==> src/rtl/carregador_cromossomo.sv <==
// Byte-stream loader for the 330-bit chromosome: bytes are packed LSB-first into a
// shadow register and committed to `cromossomo` in a single cycle once the frame is complete.
module carregador_cromossomo #(
  parameter int CHROM_WIDTH    = 330,
  parameter int BYTE_COUNT     = 42,
  parameter int TIMEOUT_CYCLES = 1000000
) (
  input  logic                   clk,
  input  logic                   rst,
  input  logic                   frame_start,
  input  logic [7:0]             byte_in,
  input  logic                   byte_valid,
  output logic                   byte_ready,
  output logic [CHROM_WIDTH-1:0] cromossomo,
  output logic                   chrom_valid,
  output logic                   commit_pulse,
  output logic                   frame_abort,
  output logic                   busy
);

  // Handshake: a byte transfers on a rising edge where byte_valid && byte_ready;
  // byte_ready is high only in LOAD and drops whenever frame_start is asserted.

  localparam int TW = (TIMEOUT_CYCLES > 2) ? $clog2(TIMEOUT_CYCLES) : 1;
  localparam logic [5:0]    LAST_BYTE = 6'(BYTE_COUNT - 1);
  localparam logic [TW-1:0] TIMER_MAX = TW'(TIMEOUT_CYCLES - 1);

  typedef enum logic [1:0] {
    IDLE   = 2'd0,
    LOAD   = 2'd1,
    COMMIT = 2'd2
  } state_t;

  state_t                 state, state_next;
  logic [5:0]             count, count_next;
  logic [TW-1:0]          timer, timer_next;
  logic [CHROM_WIDTH-1:0] shadow, shadow_next;
  logic                   abort;
  logic                   accept;

  always_comb begin
    state_next  = state;
    count_next  = count;
    timer_next  = timer;
    shadow_next = shadow;
    abort       = 1'b0;
    accept      = 1'b0;
    byte_ready  = 1'b0;
    case (state)
      IDLE: begin
        if (frame_start) begin
          state_next  = LOAD;
          count_next  = '0;
          timer_next  = '0;
          shadow_next = '0;
        end
      end
      LOAD: begin
        byte_ready = !frame_start;
        accept     = byte_valid && !frame_start;
        if (frame_start) begin
          count_next  = '0;
          timer_next  = '0;
          shadow_next = '0;
          abort       = 1'b1;
        end else if (accept) begin
          // Shadow is cleared at frame start, so OR-ing each byte into place is enough;
          // bits shifted past CHROM_WIDTH fall off the top.
          shadow_next = shadow | (CHROM_WIDTH'(byte_in) << {count, 3'b000});
          timer_next  = '0;
          if (count == LAST_BYTE) begin
            state_next = COMMIT;
            count_next = '0;
          end else begin
            count_next = count + 6'd1;
          end
        end else if (timer == TIMER_MAX) begin
          state_next = IDLE;
          abort      = 1'b1;
        end else begin
          timer_next = timer + 1'b1;
        end
      end
      COMMIT: begin
        state_next = IDLE;
      end
      default: begin
        state_next = IDLE;
      end
    endcase
  end

  always_ff @(posedge clk or posedge rst) begin
    if (rst) begin
      state        <= IDLE;
      count        <= '0;
      timer        <= '0;
      shadow       <= '0;
      cromossomo   <= '0;
      chrom_valid  <= 1'b0;
      commit_pulse <= 1'b0;
      frame_abort  <= 1'b0;
      busy         <= 1'b0;
    end else begin
      state        <= state_next;
      count        <= count_next;
      timer        <= timer_next;
      shadow       <= shadow_next;
      busy         <= (state_next != IDLE);
      frame_abort  <= abort;
      commit_pulse <= (state == COMMIT);
      if (state == COMMIT) begin
        cromossomo  <= shadow;
        chrom_valid <= 1'b1;
      end
    end
  end

endmodule

==> config.mk <==
export PLATFORM = asap7
export DESIGN_NAME = carregador_cromossomo
export DESIGN_NICKNAME = d
export VERILOG_FILES = /design/src/rtl/carregador_cromossomo.sv
export SDC_FILE = /design/constraint.sdc
export NUM_CORES = 2
export LEC_CHECK = 0
export ABC_CLOCK_PERIOD_IN_PS = 7850
export BUFFER_PORTS_ARGS = -buffer_cell BUFx2_ASAP7_75t_R
export CORE_ASPECT_RATIO = 2
export CORE_MARGIN = 1
export CORE_UTILIZATION = 50
export CORNER = WC
export CTS_CLUSTER_SIZE = 40
export DETAILED_ROUTE_END_ITERATION = 6
export GPL_TIMING_DRIVEN = 0
export HOLD_SLACK_MARGIN = 3.0
export PLACE_DENSITY = 0.71
export SYNTH_ARGS = -nofsm -noshare
export SYNTH_HDL_FRONTEND = slang
export SYNTH_SLANG_ARGS = --single-unit
==> constraint.sdc <==
# times in ps, capacitances in fF
create_clock -name clk -period 7850 [get_ports clk]
set_input_delay 785 -clock clk [delete_from_list [all_inputs] [get_ports clk]]
set_output_delay 785 -clock clk [all_outputs]
set_load 1 [all_outputs]
==> run_results.csv <==
group,metric,value,unit
status,outcome,"finished, final reports clean",
yosys,yosys.area_share.simple,0.1602,
timing,max_clock_freq,568.3,MHz
worst_setup_path,worstSetupEndpoint,"byte_ready",
run,cap_viol_max_count,0,
yosys,synth_compound_area_frac,0.1721,
yosys,syn_area_per_cell,0.1585,um2
timing,fin_worst_skew,12.97,ps
global_route,grt_overflow,0,
worst_setup_path,criticalPathCategory,"input port to primary output",
clock_network,clockBufferDepth,3,
worst_setup_path,rr_worst_depth,9,
clock_network,hold_buffers,0,
yosys,synth.largest_area_cell,"DFFASRHQNx1",
yosys,yosysWarnings,1,
power,clkPwrFrac,0.486,
detailed_routing,wl,10100,um
timing,fin_hold_ws,86.89,ps
timing,finalHoldViolations,0,
power,power_frac_seq,0.401,
worst_setup_path,cp-end-kind,"primary output",
layout,syn_to_final_growth,19.15,%
detailed_routing,ant_nets,0,
yosys,synth_comb_area_leader,"compound AO/OA/AOI/OAI gates",
clock_network,clock-root-buffer,"BUFx8",
power,internal_power,74.19,uW
floorplanning,die_w,22.99,um
floorplanning,rows,155,
yosys,ys_seq_area_frac,0.5953,
yosys,synth_xor_area_frac,0.001092,
worst_setup_path,arrival,975,ps
worst_setup_path,startpoint,"frame_start",
power,swShare,0.3038,
detailed_routing,wl_m3,5323,um
yosys,synthCells,2780,
worst_setup_path,crit_path_frequent_cell,"BUFx2",
worst_setup_path,critPathLaunchType,"input port",
worst_setup_path,rrSetupSlack,7230,ps
min_path,hp-class,"flip-flop to flip-flop",
timing,finalSetupViolations,0,
yosys,ys_ff_latch,692,
placed_design,gp_congestion,0.5740,
detailed_routing,routed-wl-m4,1015,um
floorplanning,num_io_pins,347,
yosys,netlist_area,440.7,um2
clock_network,clk_pin_slew,23,ps
timing,slew_viol_final,0,
layout,drive_gt1_frac,0.2683,
layout,antenna_cells,0,
power,p_leak,5621,nW
yosys,synth-adder-area-share,0,
worst_setup_path,slowest_delay,45,ps
detailed_routing,post_drt_wl_per_cell,2.405,um
floorplanning,start_util,0.5025,
global_route,grt_use_total,0.1191,
detailed_routing,drc,0,
clock_network,cts_tree,"built",
clock_network,cts-buffers-inserted,35,
floorplanning,coreArea,876.8,um2
layout,nNetsFinal,3878,
timing,tightestPinTransition,185.6,ps
clock_network,clkSinkCount,692,
floorplanning,dieArea,1011,um2
timing,layout_min_cycle_time,1760,ps
global_route,grt_pass1_vias,25297,
placed_design,numPortBuffers,338,
detailed_routing,first_iter_violations,513,
global_route,grt_max_degree,41,
timing,rsz0062_at_grt,"no",
timing,max-slew-margin-rel,0.4199,
clock_network,post-cts-setup-buffers,0,
yosys,synth_area_leaders,"DFFASRHQNx1, NAND2x1, OA21x2, AOI21x1, INVx1",
worst_setup_path,r2r_start,"state[0]",
worst_setup_path,r2r_end,"shadow[174]",
floorplanning,die_height,43.98,um
power,power_density,218.4,nW/um2
clock_network,cts_max_level,2,
power,p_comb_frac,0.112,
global_route,grt_pass1_wl,15180,um
yosys,synthDominantCellAreaShare,0.5953,
yosys,synth_cell_types,25,
clock_network,insertion_delay,136,ps
timing,fin_tns_setup,0,ps
worst_setup_path,crit_fanout,6,
worst_setup_path,crit_required,7065,ps
power,vdd_drop_max,213.4,uV
placed_design,hpwlAfterDp,7479,um
worst_setup_path,slowest_stage,"BUFx2",
detailed_routing,via_per_inst,6.778,
power,switchingPower,34.83,uW
detailed_routing,first_pass_iters,4,
detailed_routing,wl_m2,3569,um
timing,period_share,0.2242,
detailed_routing,vias,28453,
clock_network,cts-resized-gates,0,
worst_setup_path,path_cells,"BUFx2 > INVx1 > AND3x1 > BUFx2 > BUFx2",
==> Yosys cell counts (all sizes together) <==
cell type,number
DFFASRHQN,692
NAND2,601
INV,384
OA21,379
AOI21,288
BUF,200
AND3,68
OR3,45
AND2,32
NOR2,22
AND4,14
AO21,13
OAI21,9
OA211,8
OR4,7
OR5,5
AND5,3
OR2,3
XOR2,3
AO22,1
AO32,1
AOI211,1
TIEHI,1
==> worst max-delay path, delay by kind of cell <==
kind	cells	cell delay, ps
buffers and inverters	4	148
AND/OR/NAND/NOR	1	40
==> how the worst min path moves through the flow <==
| stage | to | start | slack (ps) | cells after the start |
|---|---|---|---|---|
| finish | shadow[264] | shadow[264] | 87 | 1 |
| global route | shadow[243] | shadow[243] | 89 | 1 |
| CTS | shadow[53] | shadow[53] | 88 | 1 |
| detailed placement | shadow[269] | shadow[269] | 89 | 1 |
| global placement | shadow[147] | shadow[147] | 88 | 1 |
| floorplan | shadow[122] | shadow[122] | 85 | 1 |
==> metal layers <==
layer  share of wire  vias up  track usage
M6                 0        0            0
M2              0.35    16494       0.2795
M7                 0        -            0
M5             0.019        0      0.01757
M4              0.10      176      0.02582
M3              0.53     1637       0.2595
M1                 -    10146            -
==> layout make-up <==
class	instances	area [um2]
Tap cell	310	9.040
Buffer	200	14.61
Clock inverter	8	0.8894
Multi-Input combinational cell	1503	146.9
Timing Repair Buffer	358	31.00
Fill cell	4642	351.8
Clock buffer	51	13.19
Sequential cell	692	262.3
Inverter	384	16.84
Tie cell	692	30.27
==> metrics by stage <==
stage	cell area [um2]	std cells	utilization	total power [mW]	setup slack, ps
after floorplan	470.9	3471	-	0.05667	3654
after global placement	504.6	4119	0.5754	0.05902	2649
after detailed placement	511.0	4139	0.5827	0.05995	6093
after CTS	525.0	4198	0.5988	0.1152	6093
after global routing	525.0	4198	0.5988	0.1178	6084
final	525.0	4198	0.5988	0.1147	6090
==> placed cells by master (no fill, tap or decap), types with 5 or more instances in the layout <==
cell	n
AND2x2	31
INVx1	383
OAI21x1	9
BUFx8	11
OR3x1	45
TIEHIx1	692
AND4x1	14
OA211x2	8
BUFx10	7
BUFx2	539
NAND2x1	601
DFFASRHQNx1	692
OR4x1	7
BUFx16f	49
AO21x1	13
OR5x1	5
AOI21x1	288
AND3x1	68
NOR2x1	22
OA21x2	379
==> state kept, by name, summed over array words and instances, names as in the netlist <==
signal        count
timer            20
cromossomo      330
shadow          330
count             6
frame_abort       1
busy              1
state             2
commit_pulse      1
chrom_valid       1
==> logic make-up (layout without fill, tap and decap cells) <==
kind of cell | Yosys count | in the layout
DFF | 692 | 692
xor gates and xnor gates | 3 | 3
and+or+nand+nor | 800 | 800
buffers and inverters | 584 | 1001
other | 1 | 692
AOI/OAI and AO/OA | 700 | 700
==> power by group through the flow <==
stage / registers, mW / logic, mW / clock network [mW]
finish: 0.0460 / 0.0129 / 0.0558
global route: 0.0460 / 0.0134 / 0.0584
CTS: 0.0461 / 0.0128 / 0.0564
detailed placement: 0.0472 / 0.0128 / 0
global placement: 0.0472 / 0.0118 / 0
floorplan: 0.0472 / 0.00950 / 0
Note: power is estimated with default switching activity, not from simulation.
